File: src/rtl/pc_sequencer_pkg.sv
// rtl/pc_sequencer_pkg.sv - shared encodings and parameter checks for the PC sequencer
package pc_sequencer_pkg;

  // next-PC source select
  localparam logic [2:0] SEL_SEQ    = 3'b000;
  localparam logic [2:0] SEL_BRANCH = 3'b001;
  localparam logic [2:0] SEL_JUMP   = 3'b010;
  localparam logic [2:0] SEL_JREG   = 3'b011;
  localparam logic [2:0] SEL_CALL   = 3'b100;
  localparam logic [2:0] SEL_RET    = 3'b101;

  // branch condition mode
  localparam logic [1:0] BM_BEQ   = 2'b00;
  localparam logic [1:0] BM_BNE   = 2'b01;
  localparam logic [1:0] BM_BEQZ  = 2'b10;
  localparam logic [1:0] BM_NEVER = 2'b11;

  // RAS depth must be a power of two in 2..16 so the pointer wraps naturally
  function automatic bit ras_depth_legal(input int depth);
    return (depth >= 2) && (depth <= 16) && ((depth & (depth - 1)) == 0);
  endfunction

endpackage

File: src/rtl/pc_ras.sv
// rtl/pc_ras.sv - circular return-address stack with occupancy count
module pc_ras
  import pc_sequencer_pkg::*;
#(
  parameter int WIDTH     = 32,
  parameter int RAS_DEPTH = 4
) (
  input  logic             clk,
  input  logic             rst_n,
  input  logic             push,
  input  logic             pop,
  input  logic [WIDTH-1:0] din,
  output logic [WIDTH-1:0] top,
  output logic             empty,
  output logic             full,
  output logic             overflow,
  output logic             underflow
);

  localparam int PTR_W = $clog2(RAS_DEPTH);
  localparam int CNT_W = $clog2(RAS_DEPTH + 1);

  generate
    if (!ras_depth_legal(RAS_DEPTH)) begin : g_bad_depth
      $error("pc_ras: RAS_DEPTH must be a power of two in 2..16");
    end
  endgenerate

  logic [WIDTH-1:0] mem [RAS_DEPTH];
  logic [PTR_W-1:0] ptr;      // next free slot; top entry sits just below it
  logic [CNT_W-1:0] count;
  logic [PTR_W-1:0] top_idx;

  assign top_idx   = ptr - PTR_W'(1);
  assign top       = mem[top_idx];
  assign empty     = (count == '0);
  assign full      = (count == CNT_W'(RAS_DEPTH));
  assign overflow  = push & full;
  assign underflow = pop & ~push & empty;

  // pointer and count: a push on a full stack overwrites the oldest slot and keeps count saturated
  always_ff @(posedge clk) begin
    if (!rst_n) begin
      ptr   <= '0;
      count <= '0;
    end else if (push) begin
      ptr <= ptr + PTR_W'(1);
      if (!full) count <= count + CNT_W'(1);
    end else if (pop && !empty) begin
      ptr   <= top_idx;
      count <= count - CNT_W'(1);
    end
  end

  // entry storage, intentionally not reset
  always_ff @(posedge clk) begin
    if (push) mem[ptr] <= din;
  end

endmodule

File: src/rtl/pc_sequencer.sv
// rtl/pc_sequencer.sv - next-PC selection, PC register and RAS control
module pc_sequencer
  import pc_sequencer_pkg::*;
#(
  parameter int               WIDTH     = 32,
  parameter int               RAS_DEPTH = 4,
  parameter logic [WIDTH-1:0] RESET_PC  = '0
) (
  input  logic             clk,
  input  logic             rst_n,
  input  logic             stall,
  input  logic [2:0]       sel,
  input  logic [1:0]       bmode,
  input  logic             zero,
  input  logic [WIDTH-1:0] branch_target,
  input  logic [WIDTH-1:0] jump_target,
  input  logic [WIDTH-1:0] regdata,
  output logic [WIDTH-1:0] pc,
  output logic [WIDTH-1:0] pc_next,
  output logic             taken,
  output logic             ras_empty,
  output logic             ras_full,
  output logic             ras_err
);

  logic [WIDTH-1:0] pc_seq;
  logic [WIDTH-1:0] ras_top;
  logic             is_call;
  logic             is_ret;
  logic             cond_met;
  logic             ras_ovf;
  logic             ras_unf;

  assign pc_seq = pc + WIDTH'(1);

  // branch condition resolution
  always_comb begin
    cond_met = 1'b0;
    case (bmode)
      BM_BEQ:   cond_met = zero;
      BM_BNE:   cond_met = ~zero;
      BM_BEQZ:  cond_met = zero;
      BM_NEVER: cond_met = 1'b0;
      default:  cond_met = 1'b0;
    endcase
  end

  // next-PC mux; illegal select codes fall through to sequential with no RAS activity
  always_comb begin
    pc_next = pc_seq;
    taken   = 1'b0;
    is_call = 1'b0;
    is_ret  = 1'b0;
    case (sel)
      SEL_SEQ: ;
      SEL_BRANCH: begin
        if (cond_met) begin
          pc_next = branch_target;
          taken   = 1'b1;
        end
      end
      SEL_JUMP: begin
        pc_next = jump_target;
        taken   = 1'b1;
      end
      SEL_JREG: begin
        pc_next = regdata;
        taken   = 1'b1;
      end
      SEL_CALL: begin
        pc_next = jump_target;
        taken   = 1'b1;
        is_call = 1'b1;
      end
      SEL_RET: begin
        is_ret = 1'b1;
        if (!ras_empty) begin
          pc_next = ras_top;
          taken   = 1'b1;
        end
      end
      default: ;
    endcase
  end

  pc_ras #(
    .WIDTH     (WIDTH),
    .RAS_DEPTH (RAS_DEPTH)
  ) u_ras (
    .clk       (clk),
    .rst_n     (rst_n),
    .push      (is_call & ~stall),
    .pop       (is_ret & ~stall),
    .din       (pc_seq),
    .top       (ras_top),
    .empty     (ras_empty),
    .full      (ras_full),
    .overflow  (ras_ovf),
    .underflow (ras_unf)
  );

  // PC register: advances only when not stalled
  always_ff @(posedge clk) begin
    if (!rst_n)      pc <= RESET_PC;
    else if (!stall) pc <= pc_next;
  end

  // sticky stack error; strobes are already qualified by stall
  always_ff @(posedge clk) begin
    if (!rst_n)                 ras_err <= 1'b0;
    else if (ras_ovf | ras_unf) ras_err <= 1'b1;
  end

endmodule

File: config.mk
export PLATFORM = ihp-sg13g2
export DESIGN_NAME = pc_sequencer
export DESIGN_NICKNAME = d
export VERILOG_FILES = /design/src/rtl/pc_sequencer_pkg.sv /design/src/rtl/pc_ras.sv /design/src/rtl/pc_sequencer.sv
export SDC_FILE = /design/constraint.sdc
export NUM_CORES = 1
export LEC_CHECK = 0
export ABC_AREA = 1
export BUFFER_PORTS_ARGS = -buffer_cell sg13g2_buf_1
export CAP_MARGIN = 10
export CORE_ASPECT_RATIO = 0.9
export CORE_MARGIN = 22
export CORE_UTILIZATION = 49
export CTS_CLUSTER_SIZE = 6
export DETAILED_ROUTE_END_ITERATION = 6
export GPL_TIMING_DRIVEN = 0
export MAX_ROUTING_LAYER = Metal4
export PLACE_DENSITY = 0.76
export RECOVER_POWER = 50
export SETUP_SLACK_MARGIN = 0.05
export SLEW_MARGIN = 25
export SYNTH_ARGS = -nofsm -noshare
export SYNTH_HDL_FRONTEND = slang
export SYNTH_SLANG_ARGS = --single-unit
File: constraint.sdc
create_clock -name clk -period 4.61 [get_ports clk]
set_input_delay 0.922 -clock clk [delete_from_list [all_inputs] [get_ports clk]]
set_output_delay 0.922 -clock clk [all_outputs]
set_load 0.01 [all_outputs]
# Word level (Yosys, flattened, before mapping)
# Memories as Yosys holds them, arrays and structs flattened.
# Cells that the tools add are included.
# Widths: inputs -> output; s select.
dict set report totals {
  register_bits 38
  ramBits 128
  out_inout_bits 68
  mem_count 1
}
dict set report classes {
  n_addsub 5
  n_eq_ne 10
  muxes 16
  n_bitwise 9
  reduce_logical 9
}
# memory words width read_ports rd_ports_with_merged_regs wr line_no
set memory_table {}
lappend memory_table {u_ras.mem 4 32 1 0 1 pc_ras.sv:29} ;# logic [WIDTH-1:0] mem [RAS_DEPTH];
# op count
set ops {}
lappend ops {{$pmux 32 s4} 1}
lappend ops {{$mux 32} 2}
lappend ops {{$add 32x1->32 const B} 1}
lappend ops {{$eq 3x3->1 const B} 3}
lappend ops {{$mux 3} 3}
lappend ops {{$eq 3x2->1 const B} 2}
lappend ops {{$mux 1} 6}
lappend ops {{$pmux 1 s3} 2}
lappend ops {{$and 1x1->1} 5}
lappend ops {{$eq 2x2->1 const B} 2}
lappend ops {{$mux 2} 2}
lappend ops {{$reduce_or 2->1} 2}
lappend ops {{$add 3x1->3 const B} 1}
lappend ops {{$eq 3x1->1 const B} 1}
lappend ops {{$logic_not 3->1} 1}
lappend ops {{$not 1->1} 3}
lappend ops {{$reduce_or 3->1} 1}
lappend ops {{$sub 3x1->3 const B} 1}
lappend ops {{$add 2x1->2 const B} 1}
lappend ops {{$eq 2x1->1 const B} 1}
lappend ops {{$logic_not 2->1} 1}
lappend ops {{$ne 2x2->1 const B} 1}
lappend ops {{$reduce_and 2->1} 1}
lappend ops {{$reduce_bool 2->1} 1}
lappend ops {{4 further kinds} 4}

# Depth between registers and ports, before layout
# Gate-level depths: netlist of the first run.
dict set report logic_depth {
  word_depth 7
  depth_mapped 22
  mapped_depth_nobuf 17
}

# By module
# Synthesis of the first run repeated with hierarchy kept, for this count alone.
dict set report unflattened {
  hier_cells 1120
  hier_area_um2 16463.4
}
# mod n_inst cells_each area_per_inst_um2 seq_area_each_um2
set modules_own_cells {}
lappend modules_own_cells {pc_ras 1 611 10776.9 6515.5}
lappend modules_own_cells {pc_sequencer 1 509 5686.4 1616.6}

# Worst setup path after synthesis of the first run
# Ideal clock, no wire load.
dict set report synth_path {
  kind {input to output}
  startpoint {input sel[0]}
  endpoint {output pc_next[31]}
  arrival_time_ps 2245
  required_time_ps 3688
  path_slack_ps 1443
  stages 13
  path_buffers 2
  path_cell_list {inv_1 nor2_1 inv_1 nor2_1 buf_1 inv_1 nor2_1 buf_1 nor4_1 inv_1 o21ai_1 nand3_1 nand2_2}
}
dict set report synth_via {
  elab_chain_len 3
  elab_cells_between_ends 7
  classes_between {5 x eq/ne; 1 x mux; 1 x reduce/logical}
}
# element line_no
set synth_rtl {}
lappend synth_rtl {{start: declaration} pc_sequencer.sv:12} ;# input logic [2:0] sel,
lappend synth_rtl {{$eq 3x3->1 / $eq 3x2->1 (equally long branches)} pc_sequencer.sv:54} ;# case (sel)
lappend synth_rtl {{$reduce_or 2->1 (no source line)} n/a}
lappend synth_rtl {{$pmux 32 s4 *} pc_sequencer.sv:54}
lappend synth_rtl {{end: declaration} pc_sequencer.sv:19} ;# output logic [WIDTH-1:0] pc_next,
# Every way passes the cells marked *; elsewhere a longest branch is shown, timed or not.

# Worst setup path after layout of the first run
dict set report layout_path {
  startpoint {register pc[0]}
  endpoint {output pc_next[27]}
}
dict set report layout_via {
  elab_chain_len 3
  elab_cells_between_ends 4
  classes_between {1 x add/sub; 3 x mux}
}
# element line_no
set layout_rtl {}
lappend layout_rtl {{start: declaration} pc_sequencer.sv:18} ;# output logic [WIDTH-1:0] pc,
lappend layout_rtl {{start signal: assignment} pc_sequencer.sv:105} ;# else if (!stall) pc <= pc_next;
lappend layout_rtl {{$add 32x1->32 *} pc_sequencer.sv:34} ;# assign pc_seq = pc + WIDTH'(1);
lappend layout_rtl {{$mux 32, on equally long branches} {pc_sequencer.sv:57, pc_sequencer.sv:77}}
lappend layout_rtl {{$pmux 32 s4 *} pc_sequencer.sv:54}
# Marked as above.

==> results of run 1 <==
==> cells by family (layout without fill, tap and decap cells) <==
| family | count (synthesis) | in the layout | synth area share |
|---|---|---|---|
| other | 1 | 166 | 0.000449 |
| muxes | 12 | 12 | 0.0135 |
| AOI/OAI and AO/OA | 320 | 320 | 0.198 |
| DFF | 166 | 166 | 0.503 |
| buffers and inverters | 153 | 444 | 0.0637 |
| and+or+nand+nor | 417 | 417 | 0.208 |
| xor gates and xnor gates | 15 | 15 | 0.0135 |
==> power breakdown <==
| part | total (mW) | internal, mW | switching, mW |
|---|---|---|---|
| Clock | 1.53 | 1.03 | 0.492 |
| Combinational | 0.434 | 0.153 | 0.281 |
| Sequential | 2.29 | 2.21 | 0.0770 |
| Total | 4.25 | 3.40 | 0.849 |
==> final timing paths <==
check	from	end	slack, ns	depth (start not counted)
max	pc[0]$_SDFFE_PN0N_	pc_next[27]	0.29	18
min	u_ras.mem[0][29]$_DFFE_PP_	u_ras.mem[0][29]$_DFFE_PP_	0.30	2
min reg2reg	u_ras.mem[0][29]$_DFFE_PP_	u_ras.mem[0][29]$_DFFE_PP_	0.30	2
max reg2reg	pc[0]$_SDFFE_PN0N_	pc[27]$_SDFFE_PN0N_	1.48	19
==> stage by stage <==
step | worst slack, ns | hold WS, ns | util
final | 0.291 | 0.303 | 0.633
after global routing | 0.0488 | 0.313 | 0.633
after CTS | 0.344 | 0.303 | 0.634
after detailed placement | 0.389 | 0.293 | 0.587
after global placement | 0.509 | 0.284 | 0.572
after floorplan | 1.44 | 0.282 | -
==> layer usage <==
layer / vias up / global-route usage / wire, um
Metal2: 4353 / 0.281 / 22200
Metal4: 0 / 0.00898 / 3210
Metal1: 4584 / - / -
Metal5: - / - / 0
Metal3: 451 / 0.213 / 23000
==> state kept, by name (all words and copies together), names as in the netlist <==
register     count
u_ras.count      3
u_ras.mem      128
pc              32
u_ras.ptr        2
ras_err          1
==> layout by cell type (no fill, tap or decap), types with 5 or more instances in the layout <==
| cell | n |
|---|---|
| nand3_1 | 29 |
| buf_8 | 34 |
| tiehi | 166 |
| buf_16 | 16 |
| nand2b_1 | 12 |
| nor3_1 | 5 |
| a21oi_1 | 155 |
| mux2_1 | 12 |
| buf_1 | 315 |
| nand4_1 | 20 |
| xnor2_1 | 13 |
| a221oi_1 | 28 |
| dfrbpq_1 | 166 |
| a22oi_1 | 57 |
| a21o_1 | 10 |
| nor4_1 | 6 |
| o21ai_1 | 70 |
| nand2_1 | 95 |
| nand2_2 | 7 |
| nor2_1 | 206 |
| and3_1 | 6 |
| inv_1 | 76 |
| nor2b_1 | 24 |
==> worst max-delay path: stages (launching register included) <==
cell      delay (ns)
dfrbpq_1        0.20
buf_8           0.10
nand2_2         0.06
nor3_1          0.19
nand4_1         0.14
buf_4           0.12
nor3_2          0.08
nand4_1         0.10
buf_1           0.16
nor3_1          0.23
nand4_1         0.14
buf_4           0.12
nor3_1          0.22
nand4_1         0.15
buf_4           0.13
nor3_2          0.22
xnor2_1         0.37
o21ai_1         0.15
buf_1           0.13
==> cell type report <==
| class | count | area (um^2) | area share |
|---|---|---|---|
| plain buffers | 83 | 640 | 0.0311 |
| clock buffers | 49 | 1500 | 0.0731 |
| clock inverters | 6 | 32.7 | 0.00159 |
| inverters | 70 | 381 | 0.0185 |
| multi-input cells | 764 | 6970 | 0.339 |
| flip-flops and latches | 166 | 8130 | 0.395 |
| tie cells | 166 | 1200 | 0.0585 |
| repair buffers | 236 | 1710 | 0.0832 |
==> flow_summary_export.csv, run 1 <==
group,metric,value,unit
drt,ant_nets,0,
clocking,insertion_delay,0.37,ns
clocking,htree_levels,5,
synth,synth_area_leaders,"dfrbpq_1 (50%), nor2_1 (9.3%), a21oi_1 (8.7%)",
clocking,tritoncts,"built",
power_and_ir_drop,power,4.25,mW
critical_path,worstPathRequired,3.69,ns
power_and_ir_drop,power_leakage,846,nW
floorplanning,fp-row-count,45,
run_status,violations,"fanout limit",
clocking,cts-root-buf,"buf_8",
global_route,grt_max_degree,17,
sta,fin_crit,4.32,ns
layout,layout.nets,1641,
power_and_ir_drop,peakVddDrop,0.00373,V
floorplanning,core,32500,um^2
critical_path,cp_max_fo,8,
sta,maxSlewHeadroom,0.703,
global_route,antenna_found_initial,0,
synth,synth_top_cell_by_area,"dfrbpq_1",
flow_run,drv_cap,0,
sta,fmax,232,MHz
floorplanning,tap_cells,0,
layout,diodes,0,
synth,yosysSeqAreaShare,0.503,
sta,grt_setup_unrepaired,"false",
run_status,outcome,"finished, violations left",
sta,slew_viol_final,0,
clocking,cts_sinks,166,
synth,synth_flop_cell,"dfrbpq_1",
synth,synthesis.area,16200,um^2
synth,synthCells,1084,
sta,timing.setup.tns,0,ns
clocking,cts_hold_buf,0,
layout,finalInstanceArea,20600,um^2
drt,drt_iter0_drc,695,
drt,vias,9388,
layout,layout.cells.non_filler,1540,
clocking,cts-buffers-inserted,49,
clocking,cts.path.max_buffers,3,
global_route,first_global_vias,9403,
critical_path,crit_arrival,3.40,ns
synth,synth_warnings,1,
place,placed_area,19100,um^2
drt,drc,0,
global_route,grt_pass1_wl,70700,um
power_and_ir_drop,power_density,207,nW/um^2
drt,drt-total-wl,48400,um
place,dp_hpwl,38900,um
drt,via_per_inst,6.10,
place,dp.cells,1485,
synth,synth_seq_cells,166,
floorplanning,dieArea,50900,um^2
critical_path,critPathCaptureType,"primary output",
floorplanning,die_h,216,um
clocking,clk_pin_slew,0.03,ns
layout,areaGrowthSynthToFinish,27.3,%
global_route,grt-ovfl-total,0,
clocking,cts_setup_buffers,0,
floorplanning,initial_utilization,0.497,
sta,finalHoldViolCount,0,
place,port_buffers,170,
global_route,track_usage,0.171,
min_path,hold_path_class,"reg -> reg",
floorplanning,io_pins,173,
synth,synth.distinct_cells,28,
layout,drive_above_1_share,0.0409,
synth,synth_commonest_cells,"nor2_1 (206), dfrbpq_1 (166), a21oi_1 (155)",
drt,routedWlPerCell,31.4,um
sta,drv_fanout,1,
floorplanning,die_w,235,um
critical_path,crit_path_start_kind,"flop",
sta,clock_skew,0.00894,ns
place,place.gp.congestion,0.795,
synth,synth_top_area_share,0.503,
sta,worst_pin_slew,0.744,ns
layout,fillers,1731,
synth,synth.most_common_cell,"nor2_1",
sta,setup_violations,0,
drt,drt-pass1-iter-count,5,
clocking,cts_resized,0,
critical_path,worstSetupPathType,"reg -> out",
sta,min_period_over_period,0.937,
synth,avgSynthCellArea,14.9,um^2
Note: power is estimated with default switching activity, not from simulation.
==> run 2, diff against run 1 <==
--- a/config.mk
+++ b/config.mk
@@ -8,7 +8,6 @@
 export ABC_AREA = 1
 export BUFFER_PORTS_ARGS = -buffer_cell sg13g2_buf_1
 export CAP_MARGIN = 10
-export CORE_ASPECT_RATIO = 0.9
 export CORE_MARGIN = 22
 export CORE_UTILIZATION = 49
 export CTS_CLUSTER_SIZE = 6
==> run 2 against run 1 <==
Net effect:
- the flow still finishes with violations (fanout limit)
- via count increased by 1.8%
- cell count unchanged
- setup slack got worse by 0.060 ns
- critical path type is now in -> out
- utilization up 0.54 points
- flip-flop and latch count unchanged
- register-to-register slack got worse by 0.02 ns
- largest power group unchanged
==> flow_summary_export.csv, run 2 (synthesis results as in run 1) <==
group,metric,value,unit
run_status,outcome,"finished, violations left",
run_status,violations,"fanout limit",
critical_path,cp_max_fo,8,
sta,worst_pin_slew,0.830,ns
critical_path,critPathCaptureType,"primary output",
drt,vias,9556,
layout,layout_common_cells,"buf_1 (315), nor2_1 (206), dfrbpq_1 (166), tiehi (166), a21oi_1 (155)",
place,place.gp.congestion,0.798,
floorplanning,core,32200,um^2
sta,setup_violations,0,
global_route,grt-ovfl-total,0,
layout,seq_area,8130,um^2
floorplanning,initial_utilization,0.501,
layout,largest-register,"u_ras.mem",
sta,clock_skew,0.00941,ns
critical_path,worstSetupPathType,"in -> out",
layout,final_common_cell,"buf_1",
sta,drv_fanout,1,
layout,multi_input_area,6980,um^2
floorplanning,io_pins,173,
clocking,cts_sinks,166,
drt,via_per_inst,6.21,
drt,ant_nets,0,
layout,fillers,1657,
sta,maxSlewHeadroom,0.669,
layout,fin_util,0.639,
layout,finalInstanceArea,20600,um^2
critical_path,crit_path_start_kind,"primary input",
critical_path,worstPathRequired,3.69,ns
clocking,tritoncts,"built",
global_route,track_usage,0.177,
min_path,hold_path_class,"reg -> reg",
clocking,cts.path.max_buffers,3,
floorplanning,tap_cells,0,
drt,dr_wl_metal3,22600,um
power_and_ir_drop,power_density,207,nW/um^2
global_route,antenna_found_initial,0,
drt,drt_iter0_drc,838,
drt,routedWlPerCell,32.1,um
clocking,clk_pin_slew,0.03,ns
clocking,htree_levels,5,
layout,areaGrowthSynthToFinish,27.4,%
flow_run,drv_cap,0,
layout,layout.nets,1641,
sta,finalHoldViolCount,0,
clocking,insertion_delay,0.38,ns
drt,drt-pass1-iter-count,5,
layout,diodes,0,
sta,fmax,228,MHz
floorplanning,dieArea,50900,um^2
floorplanning,die_h,226,um
place,placed_area,19100,um^2
place,post-place-ws,0.321,ns
sta,timing.setup.tns,0,ns
place,port_buffers,170,
clocking,cts-root-buf,"buf_8",
global_route,grt_pass1_wl,72000,um
power_and_ir_drop,power_leakage,836,nW
clocking,cts_hold_buf,0,
layout,drive_above_1_share,0.0416,
sta,min_period_over_period,0.950,
global_route,grt_max_degree,17,
floorplanning,die_w,226,um
sta,fin_ws,0.232,ns
drt,drt-total-wl,49400,um
floorplanning,fp-row-count,47,
drt,drc,0,
critical_path,crit_arrival,3.46,ns
drt,wl_metal2,22900,um
layout,largest_reg_flops,128,
place,dp_hpwl,39500,um
layout,reg_top3,"u_ras.mem: 128 flops, pc: 32 flops, u_ras.count: 3 flops",
clocking,cts_setup_buffers,0,
sta,worst_hold_slack,0.300,ns
drt,metal4_length,3920,um
sta,fin_crit,4.38,ns
clocking,cts_resized,0,
sta,grt_setup_unrepaired,"false",
global_route,first_global_vias,9414,
power_and_ir_drop,peakVddDrop,0.00251,V
clocking,cts-buffers-inserted,49,
sta,slew_viol_final,0,
-- run 2: cell types whose count changed in the layout (fill, tap and decap cells not counted) --
| cell | change |
|---|---|
| nor3_2 | +1 |
| nor3_1 | -1 |
-- run 2: cell type report --
class,count,share of cell area
plain buffers,83,0.0311
tie cells,166,0.0585
clock inverters,6,0.00159
flip-flops and latches,166,0.395
multi-input cells,764,0.339
repair buffers,236,0.0832
clock buffers,49,0.0731
inverters,70,0.0185
-- run 2: routing by layer --
layer	part of all wire	vias up	GRT usage
Metal5	0	-	-
Metal3	0.46	552	0.206
Metal4	0.079	0	0.00987
Metal1	-	4584	-
Metal2	0.46	4420	0.305
-- run 2: critical path, stage by stage --
cell	delay (ns)
buf_1	0.08
inv_1	0.05
nor2_1	0.03
inv_1	0.06
nor2_1	0.04
buf_1	0.08
buf_1	0.16
inv_1	0.21
nor2_1	0.07
buf_1	0.15
buf_1	0.20
nor4_1	0.70
inv_1	0.32
o21ai_1	0.10
nand3_1	0.11
nand2_2	0.04
buf_1	0.12
-- run 2: where the power goes --
| group | switching, mW | total, mW | internal [mW] |
|---|---|---|---|
| clock | 0.492 | 1.53 | 1.03 |
| sequential | 0.0766 | 2.29 | 2.21 |
| combinational | 0.283 | 0.436 | 0.153 |
| total | 0.852 | 4.25 | 3.40 |
-- run 2: final timing paths --
| kind | cells past startpoint | from | endpoint | slack [ns] |
|---|---|---|---|---|
| max | 17 | sel[0] | pc_next[31] | 0.23 |
| min | 2 | ras_err$_SDFFE_PN0P_ | ras_err$_SDFFE_PN0P_ | 0.30 |
| max reg2reg | 19 | pc[0]$_SDFFE_PN0N_ | pc[27]$_SDFFE_PN0N_ | 1.46 |
| min reg2reg | 2 | ras_err$_SDFFE_PN0P_ | ras_err$_SDFFE_PN0P_ | 0.30 |
-- run 2: stage by stage --
stage	cells	power [mW]
5_1_grt	1540	4.37
2_1_floorplan	1249	2.54
3_5_place_dp	1485	2.73
3_3_place_gp	1419	2.70
6_report	1540	4.25
4_1_cts	1540	4.24
==> run 3, diff against run 2 <==
--- a/config.mk
+++ b/config.mk
@@ -14,7 +14,7 @@
 export DETAILED_ROUTE_END_ITERATION = 6
 export GPL_TIMING_DRIVEN = 0
 export MAX_ROUTING_LAYER = Metal4
-export PLACE_DENSITY = 0.76
+export PLACE_DENSITY_LB_ADDON = 0.08
 export RECOVER_POWER = 50
 export SETUP_SLACK_MARGIN = 0.05
 export SLEW_MARGIN = 25
==> run 3 against run 2 <==
Net effect:
- the run still ends with fanout limit unresolved
- via count decreased by 1.1%
- power fell by 0.12%
- first-iteration DRC count is 20% lower
- utilization unchanged
- sequential share of layout area stayed put
- final area unchanged
- hold slack gained 0.0028 ns
- die area unchanged
- clock skew rose by 0.0012 ns
- cell count stayed put
- sequential power hardly changed
- flip-flop and latch count did not move
- critical path type unchanged
==> flow_summary_export.csv, run 3 (synthesis results as in run 1) <==
group,metric,value,unit
run_status,outcome,"finished, violations left",
run_status,violations,"fanout limit",
clocking,cts_sinks,166,
critical_path,crit_arrival,3.37,ns
sta,worst_pin_slew,0.763,ns
clocking,htree_levels,5,
floorplanning,die_h,226,um
critical_path,r2r_slack,1.54,ns
floorplanning,io_pins,173,
layout,layout_common_cells,"buf_1 (315), nor2_1 (206), dfrbpq_1 (166), tiehi (166), a21oi_1 (155)",
place,post-place-ws,0.388,ns
power_and_ir_drop,power_density,206,nW/um^2
power_and_ir_drop,peakVddDrop,0.00319,V
min_path,worstHoldStart,"u_ras.mem[2][0]$_DFFE_PP_",
critical_path,worstPathRequired,3.69,ns
clocking,cts-buffers-inserted,49,
sta,maxSlewHeadroom,0.696,
sta,fin_ws,0.321,ns
layout,drive_above_1_share,0.0416,
drt,drt_iter0_drc,667,
global_route,grt-ovfl-total,0,
place,port_buffers,170,
drt,vias,9451,
flow_run,drv_cap,0,
layout,areaGrowthSynthToFinish,27.4,%
sta,slew_viol_final,0,
clocking,cts_hold_buf,0,
global_route,antenna_found_initial,0,
critical_path,reg2reg_to,"pc[27]$_SDFFE_PN0N_",
critical_path,worstSetupPathType,"in -> out",
drt,routedWlPerCell,32.0,um
layout,diodes,0,
clocking,insertion_delay,0.37,ns
sta,setup_violations,0,
min_path,holdPathStages,2,
sta,grt_setup_unrepaired,"false",
critical_path,crit_path_start_kind,"primary input",
layout,layout.nets,1641,
drt,drt-total-wl,49300,um
sta,fmax,233,MHz
clocking,cts.path.max_buffers,3,
sta,drv_fanout,1,
sta,fin_crit,4.29,ns
min_path,min_to,"u_ras.mem[2][0]$_DFFE_PP_",
critical_path,critical_path.most_common_cell,"buf_1",
drt,drc,0,
critical_path,cpMaxStageDelayCell,"nor4_1",
min_path,hold_path_class,"reg -> reg",
place,place.gp.congestion,0.785,
critical_path,critPathCaptureType,"primary output",
drt,drt-pass1-iter-count,4,
floorplanning,initial_utilization,0.501,
sta,clock_skew,0.0106,ns
global_route,grt_pass1_wl,71100,um
global_route,first_global_vias,9292,
drt,via_per_inst,6.14,
critical_path,worst-path-buf-inv,10,
sta,worst_hold_slack,0.303,ns
sta,min_period_over_period,0.930,
critical_path,r2r_start,"pc[0]$_SDFFE_PN0N_",
clocking,cts_resized,0,
power_and_ir_drop,power_leakage,827,nW
clocking,cts-root-buf,"buf_8",
floorplanning,die_w,226,um
global_route,grt_max_degree,17,
critical_path,crit_path_max_incr_delay,0.65,ns
clocking,tritoncts,"built",
layout,largest_reg_flops,128,
sta,finalHoldViolCount,0,
floorplanning,core,32200,um^2
critical_path,cp_max_fo,8,
clocking,cts_setup_buffers,0,
layout,reg_top3,"u_ras.mem: 128 flops, pc: 32 flops, u_ras.count: 3 flops",
drt,ant_nets,0,
power_and_ir_drop,power,4.25,mW
place,dp_hpwl,39400,um
layout,largest-register,"u_ras.mem",
clocking,clk_pin_slew,0.02,ns
critical_path,crit_path_cell_trace,"buf_1 > inv_1 > nor2_1 > inv_1 > nor2_1 > buf_1 > buf_1 > inv_1 > nor2_1 > buf_1 > buf_1 > nor4_1 > inv_1 > o21ai_1 > nand3_1 > nand2_2 > buf_1",
layout,final_common_cell,"buf_1",
global_route,track_usage,0.175,
floorplanning,dieArea,50900,um^2
floorplanning,tap_cells,0,
sta,timing.setup.tns,0,ns
critical_path,path_delay_family,"buffers and inverters",
floorplanning,fp-row-count,47,
critical_path,r2r_cells,19,
## run 3: cell counts in the layout (fill, tap and decap cells not counted)
No cell type changed its count.
## run 3: power breakdown
group / internal (mW) / switching (mW) / total [mW]
registers: 2.21 / 0.0753 / 2.29
clock network: 1.03 / 0.495 / 1.53
logic: 0.153 / 0.277 / 0.430
## run 3: worst reg2reg max path, delay by kind of cell, from the launching register on
family                 cells  stage delay (ns)
buffers and inverters      5             0.59
AO/OA/AOI/OAI              1             0.14
XOR/XNOR                   1             0.39
AND/OR/NAND/NOR           12             1.62
flip-flops                 1             0.20
## run 3: area by class of cell
type / count / area [um^2]
Tie cell: 166 / 1200
Clock inverter: 6 / 32.7
Clock buffer: 49 / 1500
Buffer: 83 / 640
Inverter: 70 / 381
Fill cell: 1732 / 11600
Sequential cell: 166 / 8130
Multi-Input combinational cell: 764 / 6980
Timing Repair Buffer: 236 / 1710
## run 3: through the flow
step | area [um^2] | util | cells
2_1_floorplan | 17400 | - | 1249
3_3_place_gp | 18600 | 0.577 | 1419
3_5_place_dp | 19100 | 0.592 | 1485
4_1_cts | 20600 | 0.639 | 1540
5_1_grt | 20600 | 0.639 | 1540
6_report | 20600 | 0.639 | 1540
## run 3: metal layers
layer   GRT usage  vias to the layer above  wire length, um
Metal1          -                     4579                -
Metal2      0.310                     4436            24000
Metal3      0.201                      436            22200
Metal4    0.00813                        0             3110
Metal5          -                        -                0
## run 3: how the worst max path moves through the flow
stage                  end  slack [ns]  cells after the start                from
2_1_floorplan  pc_next[31]        1.44                     13              sel[0]
3_3_place_gp   pc_next[31]        0.50                     15              sel[0]
3_5_place_dp   pc_next[31]        0.39                     17              sel[0]
4_1_cts        pc_next[31]        0.37                     17              sel[0]
5_1_grt        pc_next[27]        0.07                     18  pc[0]$_SDFFE_PN0N_
6_report       pc_next[31]        0.32                     17              sel[0]
